## config.mk

```make
export PLATFORM = ihp-sg13g2
export DESIGN_NAME = machine_arbiter
export DESIGN_NICKNAME = d
export VERILOG_FILES = /design/src/rtl/machine_arbiter.sv
export SDC_FILE = /design/constraint.sdc
export NUM_CORES = 1
export LEC_CHECK = 0
export BUFFER_PORTS_ARGS = -buffer_cell sg13g2_buf_2
export CAP_MARGIN = 20
export CORE_AREA = 25 25 116 119
export CTS_BUF_LIST = sg13g2_buf_8 sg13g2_buf_16
export CTS_CLUSTER_DIAMETER = 80
export CTS_CLUSTER_SIZE = 4
export DETAILED_ROUTE_END_ITERATION = 8
export DIE_AREA = 0 0 141 144
export PLACE_DENSITY = 0.8
export SLEW_MARGIN = 20
export SYNTH_ARGS = -nofsm -noshare
export SYNTH_HDL_FRONTEND = slang
export SYNTH_SLANG_ARGS = --single-unit
```

## constraint.sdc

```tcl
create_clock -name system1000 -period 1.5 [get_ports system1000]
set_input_delay 0.15 -clock system1000 [delete_from_list [all_inputs] [get_ports system1000]]
set_output_delay 0.15 -clock system1000 [all_outputs]
set_load 0.005 [all_outputs]
```

## src/rtl/machine_arbiter.sv

```systemverilog
// Round-robin arbiter sharing one fixed-latency Machine_topEntity datapath between NREQ requesters.
// Issued operands are tagged with the requester id so each result can be routed back.
module machine_arbiter #(
    parameter int unsigned NREQ    = 4,
    parameter int unsigned LATENCY = 2
) (
    input  logic                      system1000,
    input  logic                      system1000_rstn,
    input  logic [NREQ-1:0]           cfg_enable,
    input  logic [NREQ-1:0]           req_valid,
    input  logic [8*NREQ-1:0]         req_data,
    output logic [NREQ-1:0]           req_ready,
    output logic [7:0]                m_x,
    input  logic [11:0]               m_result,
    output logic                      resp_valid,
    output logic [$clog2(NREQ)-1:0]   resp_id,
    output logic [11:0]               resp_data,
    output logic [15:0]               issue_count
);

    localparam int unsigned IDW   = $clog2(NREQ);
    localparam int unsigned DEPTH = LATENCY + 1;

    logic [NREQ-1:0] eligible;
    logic            gnt_found;
    logic [IDW-1:0]  gnt_idx;
    logic [IDW-1:0]  ptr;
    logic [IDW-1:0]  ptr_nxt;
    logic [7:0]      gnt_data;
    logic            xfer;

    logic            tag_v  [DEPTH];
    logic [IDW-1:0]  tag_id [DEPTH];

    assign eligible = req_valid & cfg_enable;

    // First eligible index at or above ptr, wrapping modulo NREQ.
    always_comb begin
        int unsigned idx;
        gnt_found = 1'b0;
        gnt_idx   = '0;
        idx       = 0;
        for (int unsigned k = 0; k < NREQ; k++) begin
            idx = 32'(ptr) + k;
            if (idx >= NREQ) begin
                idx = idx - NREQ;
            end
            if (!gnt_found && eligible[IDW'(idx)]) begin
                gnt_found = 1'b1;
                gnt_idx   = IDW'(idx);
            end
        end
    end

    always_comb begin
        gnt_data = '0;
        for (int unsigned i = 0; i < NREQ; i++) begin
            if (gnt_idx == IDW'(i)) begin
                gnt_data = req_data[8*i +: 8];
            end
        end
    end

    assign ptr_nxt   = (gnt_idx == IDW'(NREQ - 1)) ? '0 : gnt_idx + IDW'(1);
    assign xfer      = gnt_found & system1000_rstn;
    assign req_ready = xfer ? (NREQ'(1) << gnt_idx) : '0;

    // Issue side: operand register, pointer, counter and the tag pipeline that tracks the datapath.
    always_ff @(posedge system1000 or negedge system1000_rstn) begin
        if (!system1000_rstn) begin
            ptr         <= '0;
            m_x         <= '0;
            issue_count <= '0;
            resp_valid  <= 1'b0;
            resp_id     <= '0;
            resp_data   <= '0;
            for (int unsigned i = 0; i < DEPTH; i++) begin
                tag_v[i]  <= 1'b0;
                tag_id[i] <= '0;
            end
        end else begin
            if (xfer) begin
                ptr         <= ptr_nxt;
                m_x         <= gnt_data;
                issue_count <= issue_count + 16'd1;
            end
            tag_v[0]  <= xfer;
            tag_id[0] <= gnt_idx;
            for (int unsigned i = 1; i < DEPTH; i++) begin
                tag_v[i]  <= tag_v[i-1];
                tag_id[i] <= tag_id[i-1];
            end
            // The oldest tag lines up with the datapath output on this edge.
            resp_valid <= tag_v[LATENCY];
            if (tag_v[LATENCY]) begin
                resp_id   <= tag_id[LATENCY];
                resp_data <= m_result;
            end
        end
    end

endmodule

```

# After elaboration in Yosys (flattened, before gate mapping)
# Index checks and enable logic that the tools add are counted.
[word_totals]
inputBits = 54
regBits = 50
wordCells = 68
[op_classes]
eq_ne = 3
mux = 26
magnitude_cmp = 8
bitwise_logic = 2
n_shift = 1
add_sub_neg = 9
reduce_logical = 7
[op_table]
columns = ["operator", "count"]
rows = [
  ["$mux W8", 4],
  ["$mux W2", 9],
  ["$add A16 B1 Y16 const B", 1],
  ["$lt A2 B3 Y1 const B", 4],
  ["$ge A3 B3 Y1 const B", 3],
  ["$bmux W1 S2", 4],
  ["$mux W1", 8],
  ["$sub A2 B1 Y2 const B", 4],
  ["$add A2 B2 Y3 const B", 2],
  ["$and A4 B4 Y4", 1],
  ["$eq A2 B2 Y1 const B", 2],
  ["$mux W4", 1],
  ["$shl A1 B2 Y4 const A", 1],
  ["$add A2 B1 Y3 const B", 1],
  ["$ge A2 B3 Y1 const B", 1],
  ["$logic_and A1 B1 Y1", 3],
  ["$logic_not A1 Y1", 3],
  ["$add A2 B1 Y2 const B", 1],
  ["$eq A2 B1 Y1 const B", 1],
  ["$logic_not A2 Y1", 1],
  ["$and A1 B1 Y1", 1],
]

# Depth between registers and ports, before layout
# Gate-level depths: netlist (run 1).
[depth]
depth_word = 19
mapped_depth = 7
depth_no_buf = 6

# Worst setup path after synthesis (run 1)
# No wires, ideal clock.
[synth_path]
path_type = "reg2reg"
start = "reg ptr[1]"
end = "reg m_x[4]"
arrival_ps = 1170
setup_time_ps = 122
synth_period_minus_slack_ps = 1291
slack_ps = 209
path_buffers = 1
path_stages_with_launch = 7
cell_sequence = "dfrbpq_1 > nand3b_1 > a21oi_1 > nor3_2 > buf_8 > mux4_1 > mux2_1"
[synth_via]
elab_chain_len = 19
elab_cells_between_ends = 46
classes_between = "7 x add/sub; 4 x order compare; 3 x eq/ne; 24 x mux; 1 x bitwise; 7 x reduce/logical"
[synth_rtl]
columns = ["element", "line", "rtl"]
rows = [
  ["from (decl)", "27", "logic [IDW-1:0] ptr;"],
  ["from (signal assigned)", "83", "ptr <= ptr_nxt;"],
  ["parallel branches: the longest is 13 deep, another holds $add A2 B1 Y3", "-", ""],
  ["$mux W2 (*)", "48", "if (!gnt_found && eligible[IDW'(idx)]) begin"],
  ["named net gnt_idx[0]", "26", "logic [IDW-1:0] gnt_idx;"],
  ["$logic_not A2 Y1", "58", "if (gnt_idx == IDW'(i)) begin"],
  ["$mux W8 (3 in a row)", "58", ""],
  ["$mux W8 (*)", "58", ""],
  ["to (signal assigned)", "84", "m_x <= gnt_data;"],
  ["to (decl)", "13", "output logic [7:0] m_x,"],
]
# Mark *: on every way through the listed nets, which the timed path passes. The select of a mux whose other input is x is not followed.
# A chain may end at the register's enable or synchronous reset.

# Worst setup path after layout (run 1)
[layout_path]
start = "reg ptr[0]"
end = "out req_ready[3]"
[layout_via]
elab_chain_len = 16
elab_cells_between_ends = 40
classes_between = "7 x add/sub; 4 x order compare; 1 x shift; 21 x mux; 1 x bitwise; 6 x reduce/logical"
[layout_rtl]
columns = ["element", "line", "rtl"]
rows = [
  ["parallel branches: the longest is 15 deep, another holds $add A2 B1 Y3", "-", ""],
  ["$mux W4 (*)", "66", "assign req_ready = xfer ? (NREQ'(1) << gnt_idx) : '0;"],
  ["to (decl)", "12", "output logic [NREQ-1:0] req_ready,"],
]
# Mark *: on every way between the ends. The select of a mux whose other input is x is not followed.

==> metrics.txt, run 1 <==
r2r startpoint=ptr[1]; PD cells=686.0 nW/um2; core box area=8187 um2; quantity of gates resized following cts=1; HP Class=in -> async; syn nets=212; num rows=24; static leakage=230.2 nW; # clock sinks=50; vias in the first global route=1,709; # IOs=97; GRT Total Usage=5.629%; DP HPWL=6831 um; worst-margin pin slew=233.2 ps; Yosys Warn Count=1; Setup Fix Bufs, Post-CTS=0; number of iterations in the first detailed-routing pass=4; slew margin rel.=90.70%; PortBufs=96; crit path launch=ptr[0]; first-pass GRT wire length=12,180 um; vias per inst=5.554; max-slew violation count=0; wire per inst=29.83 um; Max VDD drop=0.003752 V; WS Path Type=reg -> out; tapcell count=0; fmax=729.1 MHz; Final Hold Violating Endpoints=0; Cell Area, Synth=3955 um2; Max Clock Skew=3.350 ps; CTS tree=done; setup violators final=0; drt drc=0; Metal3 WL post-DR=4220 um; post-layout min period=1372 ps; share of post-route cells with drive strength above 1=39.57%; CTS Buf Count=9; initial antenna violation count=0; largest net degree at the start of global routing=9; Die Y=144 um; synth top area cells=dfrbpq_1 62%, mux2_1 10%, mux4_1 7.7%; routed wire length=8293 um; area leader, netlist=dfrbpq_1; final net count=328; Post-Route Setup TNS=0 ps; Netlist cell types=25; RSZ-0062 raised after global routing=no; die area=20,300 um2; overflow left after global routing=0; die width=141 um; Top Metal Used=Metal4; sequential share of the synthesized area=61.93%; area grow syn2layout=29.59%; initial core utilization=48.32%; via count=1,544; Routed Metal2 length=4044 um; max-fanout violation count=0; crit path launch type=flop; Initial DRC Count=54; routability cong.=0.5875; outcome=finished, final reports clean; # hold bufs at CTS=0; max_cap viols=0; Routed Antenna Nets=0; CTS root buf=buf_8; Clock Pin Slew Worst Setup and Hold Paths=30 ps; Clock Latency Late Sink=170 ps; Metal4 Routed Length=28 um; CTS Buffer Depth=2; top cell type's share of synthesized area=61.93%; Avg Cell Area, Syn=25.03 um2; period utilisation layout=91.44%; htree depth=3; FF+latch count, synth=50; critical path data required time=1350 ps; Antenna diodes=0; Crit. End Element=output port; worst-path fanout max=6; WP data arrival=1220 ps; Synth Instances=158; Fin Hold WS=170.7 ps
## critical path: stages, from the launching register on
cell	delay, ps
dfrbpq_1	230
nor2b_1	130
o21ai_1	80
a21oi_2	170
nand2_1	120
nor4_1	190
buf_2	140
## report_power, final
part           internal, mW  switching (mW)
sequential             2.11           0.112
combinational         0.323           0.196
clock                 0.453           0.328
total                  2.88           0.635
## logic make-up after synthesis
family | after synthesis | synth area share, %
AOI/OAI and AO/OA | 10 | 2.520
xor gates and xnor gates | 17 | 6.239
buffers and inverters | 11 | 2.294
DFF | 50 | 61.93
muxes | 30 | 17.80
and+or+nand+nor | 40 | 9.220
## cell usage after synthesis (all sizes together)
library cell	n
a21o	1
a21oi	3
a22oi	3
and2	3
and3	3
buf	6
dfrbpq	50
inv	5
mux2	22
mux4	8
nand2	9
nand3	8
nand3b	2
nand4	2
nor2	8
nor2b	1
nor3	3
nor4	1
o21ai	3
xnor2	12
xor2	5
## stage by stage
step | util [%] | instance area [um2] | worst slack, ps | power [mW] | cells
6_report | 62.61 | 5126 | 128.4 | 3.516 | 278
5_1_grt | 62.61 | 5126 | 24.36 | 3.658 | 278
4_1_cts | 62.61 | 5126 | 124.0 | 3.545 | 278
3_5_place_dp | 59.55 | 4875 | 171.9 | 2.760 | 263
3_3_place_gp | 59.55 | 4875 | 225.7 | 2.743 | 263
2_1_floorplan | - | 3955 | 208.6 | 2.468 | 158
## state kept, by name (all words and copies together), names as in the netlist
| signal | flops |
|---|---|
| issue_count | 16 |
| m_x | 8 |
| ptr | 2 |
| resp_data | 12 |
| resp_id | 2 |
| resp_valid | 1 |
| tag_id | 6 |
| tag_v | 3 |
## layout make-up
cell class,count,area (um2)
Sequential cell,50,2449
Clock buffer,9,212.3
Fill cell,392,3061
Clock inverter,6,32.66
Inverter,5,27.22
Timing Repair Buffer,111,983.4
Multi-Input combinational cell,97,1421
## cell usage in the layout, fill, tap and decap left out, types with 2 or more instances in the layout
cell type / netlist / routed
buf_2: 2 / 98
dfrbpq_1: 50 / 50
mux2_1: 22 / 22
buf_1: 3 / 13
xnor2_1: 12 / 12
inv_1: 5 / 11
nand2_1: 9 / 9
buf_8: 1 / 9
nand3_1: 8 / 8
nor2_1: 8 / 8
mux4_1: 8 / 8
xor2_1: 5 / 5
a22oi_1: 3 / 3
o21ai_1: 3 / 3
and3_1: 3 / 3
nand3b_1: 2 / 2
a21oi_1: 3 / 2
nor3_1: 2 / 2
and2_1: 2 / 2
nand4_1: 2 / 2
## metal layers
layer,vias to the layer above,GRT usage [%]
Metal3,10,10.04
Metal5,-,0
Metal1,848,-
Metal4,0,0
Metal2,686,12.69
## worst paths after layout
| check | end | slack [ps] | cells past startpoint |
|---|---|---|---|
| setup / recovery | req_ready[3] | 130 | 6 |
| hold / removal | ptr[1] | 170 | 1 |
| setup reg to reg | m_x[0] | 200 | 6 |
| hold reg to reg | tag_v[1] | 190 | 0 |
| max in group asynchronous | resp_data[1] | 590 | 4 |
| min in group system1000 | resp_data[7] | 170 | 2 |
Power figures use the tool's default switching activity.
==> inputs of run 2 (changes only) <==
--- a/config.mk
+++ b/config.mk
@@ -7,12 +7,12 @@
 export LEC_CHECK = 0
 export BUFFER_PORTS_ARGS = -buffer_cell sg13g2_buf_2
 export CAP_MARGIN = 20
-export CORE_AREA = 25 25 116 119
+export CORE_AREA = 25 25 130 107
 export CTS_BUF_LIST = sg13g2_buf_8 sg13g2_buf_16
 export CTS_CLUSTER_DIAMETER = 80
 export CTS_CLUSTER_SIZE = 4
 export DETAILED_ROUTE_END_ITERATION = 8
-export DIE_AREA = 0 0 141 144
+export DIE_AREA = 0 0 155 132
 export PLACE_DENSITY = 0.8
 export SLEW_MARGIN = 20
 export SYNTH_ARGS = -nofsm -noshare
==> run 2 against run 1 <==
Critical path depth is 1 higher. Die area is 0.77% higher. Sequential share of layout area is 0.13 points lower. Cell count is 1.1% higher. Maximum frequency is 0.70% higher. Combinational power is 2% higher. Clock power is 2% lower. Critical path type unchanged. Highest routed layer unchanged.
==> metrics.txt, run 2 (same netlist as run 1, synthesis figures left out) <==
CTS Buf Count=9 (unchanged); htree depth=3 (unchanged); routability cong.=0.5922 (+0.80%); Setup Fix Bufs, Post-CTS=0 (unchanged); die width=155 um (+9.9%); static leakage=231.9 nW (+0.75%); Post-Route Setup TNS=0 ps (unchanged); vias in the first global route=1,737 (+1.6%); Max Clock Skew=1.861 ps (-1.489 ps); post-layout min period=1362 ps (-9.494 ps); via count=1,561 (+1.1%); initial antenna violation count=0 (unchanged); DP HPWL=6994 um (+2.4%); Clock Pin Slew Worst Setup and Hold Paths=30 ps (about the same); biggest regs=issue_count: 16 flops, resp_data: 12 flops, m_x: 8 flops; most flop-heavy register=issue_count; Buf/Inv on CP=2 (+1); crit path launch type=flop; wire per inst=29.88 um (+0.16%); initial core utilization=47.84% (-0.48 points); die area=20,460 um2 (+0.77%); PortBufs=96 (unchanged); outcome=finished, final reports clean; Routed Antenna Nets=0 (unchanged); core box area=8268 um2 (+1.0%); number of iterations in the first detailed-routing pass=4 (unchanged); Clock Latency Late Sink=170 ps (about the same); crit-path cells=nor2b_1 > o21ai_1 > a21oi_1 > buf_1 > nor2_1 > and2_1 > buf_2; num rows=21 (-13%); WS Path Type=reg -> out; CP peak stage delay=220 ps (about the same); fmax=734.2 MHz (+0.70%); HP Class=in -> reg; fin cells=281 (+1.1%); max-slew violation count=0 (unchanged); final net count=331 (+0.91%); PD cells=683.1 nW/um2 (-0.42%); critical path depth in cells=7 (+1); Worst R2R Path Depth=6 (unchanged); critical path's top delay family=buffers and inverters; Initial DRC Count=64 (+19%); CTS tree=done; crit path launch=ptr[0]; Die Y=132 um (-8.3%); Max VDD drop=0.004552 V (+21%); quantity of gates resized following cts=0 (-1); r2r startpoint=ptr[1]; max reg flops=16 (unchanged); worst-margin pin slew=217.2 ps (-16.02 ps); vias per inst=5.555 (about the same); slowest CP cell=dfrbpq_1; overflow left after global routing=0 (unchanged); first-pass GRT wire length=12,330 um (+1.2%); largest net degree at the start of global routing=9 (unchanged); max_cap viols=0 (unchanged); Final Hold Violating Endpoints=0 (unchanged); tapcell count=0 (unchanged); CTS Buffer Depth=2 (unchanged); share of post-route cells with drive strength above 1=38.43% (-1.1 points); CTS root buf=buf_8; Multi-input gate area=1415 um2 (-0.38%); period utilisation layout=90.81% (-0.63 points); crit path capture=req_ready[1]; Fill cells=410 (+4.6%); max-fanout violation count=0 (unchanged); FF-to-FF End=m_x[7]; register-to-register setup slack=220 ps (+20 ps); setup violators final=0 (unchanged); routed wire length=8396 um (+1.2%); Storage cell area=2449 um2 (unchanged); Antenna diodes=0 (unchanged); # hold bufs at CTS=0 (unchanged); GRT Total Usage=5.613% (-0.016 points); # IOs=97 (unchanged); Fin Hold WS=173.8 ps (+3.070 ps); worst-path fanout max=6 (unchanged); # clock sinks=50 (unchanged); drt drc=0 (unchanged); critical path data required time=1350 ps (about the same); Crit. End Element=output port; Post-Place Cells=266 (+1.1%); most common cell after layout, fill and taps aside=buf_2; commonest cells after routing, fill and taps aside=97 x buf_2, 50 x dfrbpq_1, 22 x mux2_1; area grow syn2layout=29.95%; WP data arrival=1210 ps (about the same); slew margin rel.=91.34% (+0.64 points); RSZ-0062 raised after global routing=no
run 2: power by group:
part	total [mW]	internal (mW)	switching (mW)
combinational	0.528	0.324	0.204
sequential	2.22	2.11	0.110
clock	0.768	0.453	0.314
run 2: final cells by class:
class | count | area share (%)
flip-flops and latches | 50 | 47.65
multi-input cells | 97 | 27.53
repair buffers | 114 | 19.52
clock buffers | 9 | 4.130
clock inverters | 6 | 0.6354
inverters | 5 | 0.5295
run 2: how the worst min path moves through the flow:
stage / from / endpoint / cells after the start
floorplan: tag_id[2] / tag_id[0] / 0
global placement: tag_id[5] / tag_id[3] / 0
detailed placement: tag_id[5] / tag_id[3] / 0
CTS: m_result[10] / resp_data[10] / 2
global route: m_result[10] / resp_data[10] / 2
finish: m_result[0] / resp_data[0] / 2
run 2: worst reg2reg max path: cells and delay by family (launching register included):
family	cells	stage delay, ps
and+or+nand+nor	2	230
DFF	1	250
buffers and inverters	1	210
AOI/OAI and AO/OA	1	90
muxes	2	400
run 2: through the flow:
step	setup slack [ps]	total power, mW	util (%)	cell area, um2
floorplan	208.6	2.468	-	3955
global placement	287.1	2.751	59.21	4895
detailed placement	234.7	2.765	59.21	4895
CTS	125.8	3.538	62.17	5140
global route	36.17	3.654	62.17	5140
finish	137.9	3.511	62.17	5140
run 2: routing by layer:
| layer | global-route usage (%) | wire length [um] | up-vias |
|---|---|---|---|
| Metal1 | - | - | 853 |
| Metal4 | 0 | 47 | 0 |
| Metal5 | 0 | 0 | - |
| Metal3 | 10.56 | 4461 | 12 |
| Metal2 | 11.98 | 3887 | 696 |
==> inputs of run 3 (changes only) <==
--- a/config.mk
+++ b/config.mk
@@ -5,15 +5,16 @@
 export SDC_FILE = /design/constraint.sdc
 export NUM_CORES = 1
 export LEC_CHECK = 0
+export ABC_AREA = 1
 export BUFFER_PORTS_ARGS = -buffer_cell sg13g2_buf_2
 export CAP_MARGIN = 20
-export CORE_AREA = 25 25 130 107
+export CORE_AREA = 25 25 134 110
 export CTS_BUF_LIST = sg13g2_buf_8 sg13g2_buf_16
 export CTS_CLUSTER_DIAMETER = 80
 export CTS_CLUSTER_SIZE = 4
 export DETAILED_ROUTE_END_ITERATION = 8
-export DIE_AREA = 0 0 155 132
-export PLACE_DENSITY = 0.8
+export DIE_AREA = 0 0 159 135
+export PLACE_DENSITY = 0.81
 export SLEW_MARGIN = 20
 export SYNTH_ARGS = -nofsm -noshare
 export SYNTH_HDL_FRONTEND = slang
==> run 3 against run 2 <==
The flow now finishes with violations (setup timing). Via count grew 41%. Power grew 62%. First-iteration DRC count grew to 2.9 times the previous value. Clock skew is essentially flat. Count of clock-buffer cells in the layout is the same. Critical path type unchanged. Largest cell class unchanged.
==> metrics.txt, run 3 <==
outcome=finished with violations; violated checks=setup timing; Yosys Warn Count=1 (unchanged); DP HPWL=8418 um (+20%); combinational power share=40.1% (+25 points); Fin Hold WS=176.1 ps (+2.273 ps); first-pass GRT wire length=15,360 um (+25%); overflow left after global routing=0 (unchanged); CTS Buffer Depth=2 (unchanged); fin cells=406 (+44%); slowest CP cell=dfrbpq_2; PortBufs=96 (unchanged); worst-margin pin slew=218.9 ps (+1.700 ps); most frequent cell after synthesis=nand2_1; final net count=456 (+38%); routed wire length=10,140 um (+21%); num rows=22 (+4.8%); Netlist cell types=24 (-4.0%); Main synth FF type=dfrbpq_1; Clock Latency Late Sink=170 ps (about the same); Antenna diodes=0 (unchanged); WP data arrival=1370 ps (+160 ps); period utilisation layout=101.5% (+11 points); RSZ-0062 raised after global routing=yes; CTS Buf Count=9 (unchanged); max-slew violation count=0 (unchanged); GRT Total Usage=6.405% (+0.79 points); Clock power frac=13.4% (-8.5 points); internal power=3.993 mW (+38%); number of iterations in the first detailed-routing pass=4 (unchanged); dpl ws=-74.28 ps (-309.0 ps); Design Power=5.689 mW (+62%); max-fanout violation count=0 (unchanged); Synth Instances=263 (+66%); Post-Place Cells=376 (+41%); die area=21,470 um2 (+4.9%); CP peak stage delay=210 ps (about the same); PD cells=967.5 nW/um2 (+42%); sequential share of the synthesized area=54.99% (-6.9 points); routing usage on Metal3=10.99% (+0.43 points); setup violators final=3 (+3); static leakage=232.8 nW (+0.40%); drt drc=0 (unchanged); FF+latch count, synth=50 (unchanged); post-layout util=65.19% (+3.0 points); worst-path fanout max=4 (-2); Crit. End Element=output port; fmax=656.9 MHz (-11%); via count=2,200 (+41%); # IOs=97 (unchanged); initial antenna violation count=0 (unchanged); grt Metal4 use=0% (unchanged); die width=159 um (+2.6%); CTS tree=done; sequential share of power=46.6% (-16 points); most common cell after layout, fill and taps aside=buf_2; # clock sinks=50 (unchanged); top cell type's share of synthesized area=54.99% (-6.9 points); max_cap viols=0 (unchanged); WS Path Type=reg -> out; Switch Pwr=1.697 mW (+170%); vias in the first global route=2,302 (+33%); Routed Antenna Nets=0 (unchanged); worst setup margin=-22.37 ps (-160.3 ps); Synth top cells by count=58 x nand2_1, 50 x dfrbpq_1, 39 x nand3_1; Initial DRC Count=187 (+190%); area leader, netlist=dfrbpq_1; most flop-heavy register=issue_count; CTS root buf=buf_8; largest net degree at the start of global routing=9 (unchanged); crit-path cells=xnor2_1 > buf_1 > nand2_1 > nand2_2 > nand2_2 > nand3_1 > nand2_2 > buf_1 > nor2_2 > inv_2 > nor2_1 > buf_2; CP dominant cell by count=nand2_2; Clock Pin Slew Worst Setup and Hold Paths=30 ps (about the same); tapcell count=0 (unchanged); area grow syn2layout=32.02%; max reg flops=16 (unchanged); Max Clock Skew=2.038 ps (+0.1769 ps); synth top area cells=dfrbpq_1 55%, nand2_1 9.5%, nand3_1 7.9%; # hold bufs at CTS=0 (unchanged); syn nets=317 (+50%); Final Hold Violating Endpoints=0 (unchanged); crit path launch type=flop; Metal2 Resource Use GR=15.15% (+3.2 points); Avg Cell Area, Syn=16.94 um2 (-32%); Die Y=135 um (+2.3%); vias per inst=5.419 (-2.5%); Max VDD drop=0.01559 V (+240%); slew margin rel.=91.27% (about the same); wire per inst=24.97 um (-16%); htree depth=3 (unchanged); core box area=9021 um2 (+9.1%); share of post-route cells with drive strength above 1=35.71% (-2.7 points); critical path data required time=1350 ps (about the same); routability cong.=0.5468 (-7.7%); post-layout min period=1522 ps (+160.3 ps); sw frac=29.82% (+12 points); initial core utilization=49.38% (+1.5 points); HP Class=in -> reg; commonest cells after routing, fill and taps aside=100 x buf_2, 48 x dfrbpq_1, 46 x nand2_1; global route hottest layer=Metal2; biggest regs=issue_count: 16 flops, resp_data: 12 flops, m_x: 8 flops; Cell Area, Synth=4454 um2 (+13%)
## run 3: cell types whose count changed after synthesis, moves of 10 or more
cell     delta
nand2_1    +49
nand3_1    +31
nor2_1     +21
nor2b_1    +10
## run 3: path summary, 6_finish.rpt
kind	cells after the start	start	to	slack [ps]
min in group asynchronous	1	system1000_rstn	resp_id[0]	190
max in group asynchronous	4	system1000_rstn	issue_count[11]	660
min	2	m_result[2]	resp_data[2]	180
min reg2reg	0	tag_id[4]	tag_id[2]	190
max	12	ptr[0]	req_ready[3]	-20
max reg2reg	14	ptr[0]	m_x[0]	10
## run 3: area by class of cell
cell class,instances,area (um2)
Clock buffer,9,212.3
Clock inverter,6,32.66
Fill cell,472,3141
Inverter,15,99.79
Multi-Input combinational cell,187,1831
Sequential cell,50,2453
Timing Repair Buffer,139,1252
## run 3: cell families (layout without fill, tap and decap cells)
family,count (synthesis),after routing,share of synthesized area [%]
mux,14,14,5.703
buf+inv,26,169,5.580
compound gates,10,10,2.037
flops,50,50,54.99
xor+xnor,15,15,4.888
simple gates,148,148,26.80
## run 3: through the flow
stage | instance area, um2 | TNS, ps
4_1_cts | 5755 | -7.492
5_1_grt | 5880 | -1437
3_3_place_gp | 5396 | -42.42
2_1_floorplan | 4454 | 0
3_5_place_dp | 5396 | -737.3
6_report | 5880 | -32.22
## run 3: critical path, delay by kind of cell (launching register included)
family | cells | cell delay, ps
flops | 1 | 210
simple gates | 7 | 470
xor+xnor | 1 | 190
buf+inv | 4 | 330
## run 3: power by group through the flow
stage | combinational [mW] | clock [mW] | sequential [mW]
5_1_grt | 2.54 | 0.824 | 2.68
6_report | 2.28 | 0.762 | 2.65
4_1_cts | 2.12 | 0.775 | 2.65
3_5_place_dp | 1.95 | 0 | 2.67
2_1_floorplan | 1.28 | 0 | 2.64
3_3_place_gp | 1.90 | 0 | 2.66
## run 3: timing repair
| action | in CTS | in global routing |
|---|---|---|
| setup buffers | 8 | 10 |
| endpoints found under the hold margin | 0 | 0 |
| endpoints found under the setup margin | 15 | 16 |
| resized for setup | 14 | 19 |
| pin swaps | 3 | 12 |
| gates cloned | 0 | 0 |
## run 3: layer usage
| metal | vias up | wire (um) | share of wire (%) |
|---|---|---|---|
| Metal5 | - | 0 | 0 |
| Metal4 | 0 | 120 | 1.2 |
| Metal3 | 37 | 4857 | 48 |
| Metal2 | 992 | 5160 | 51 |
| Metal1 | 1171 | - | - |
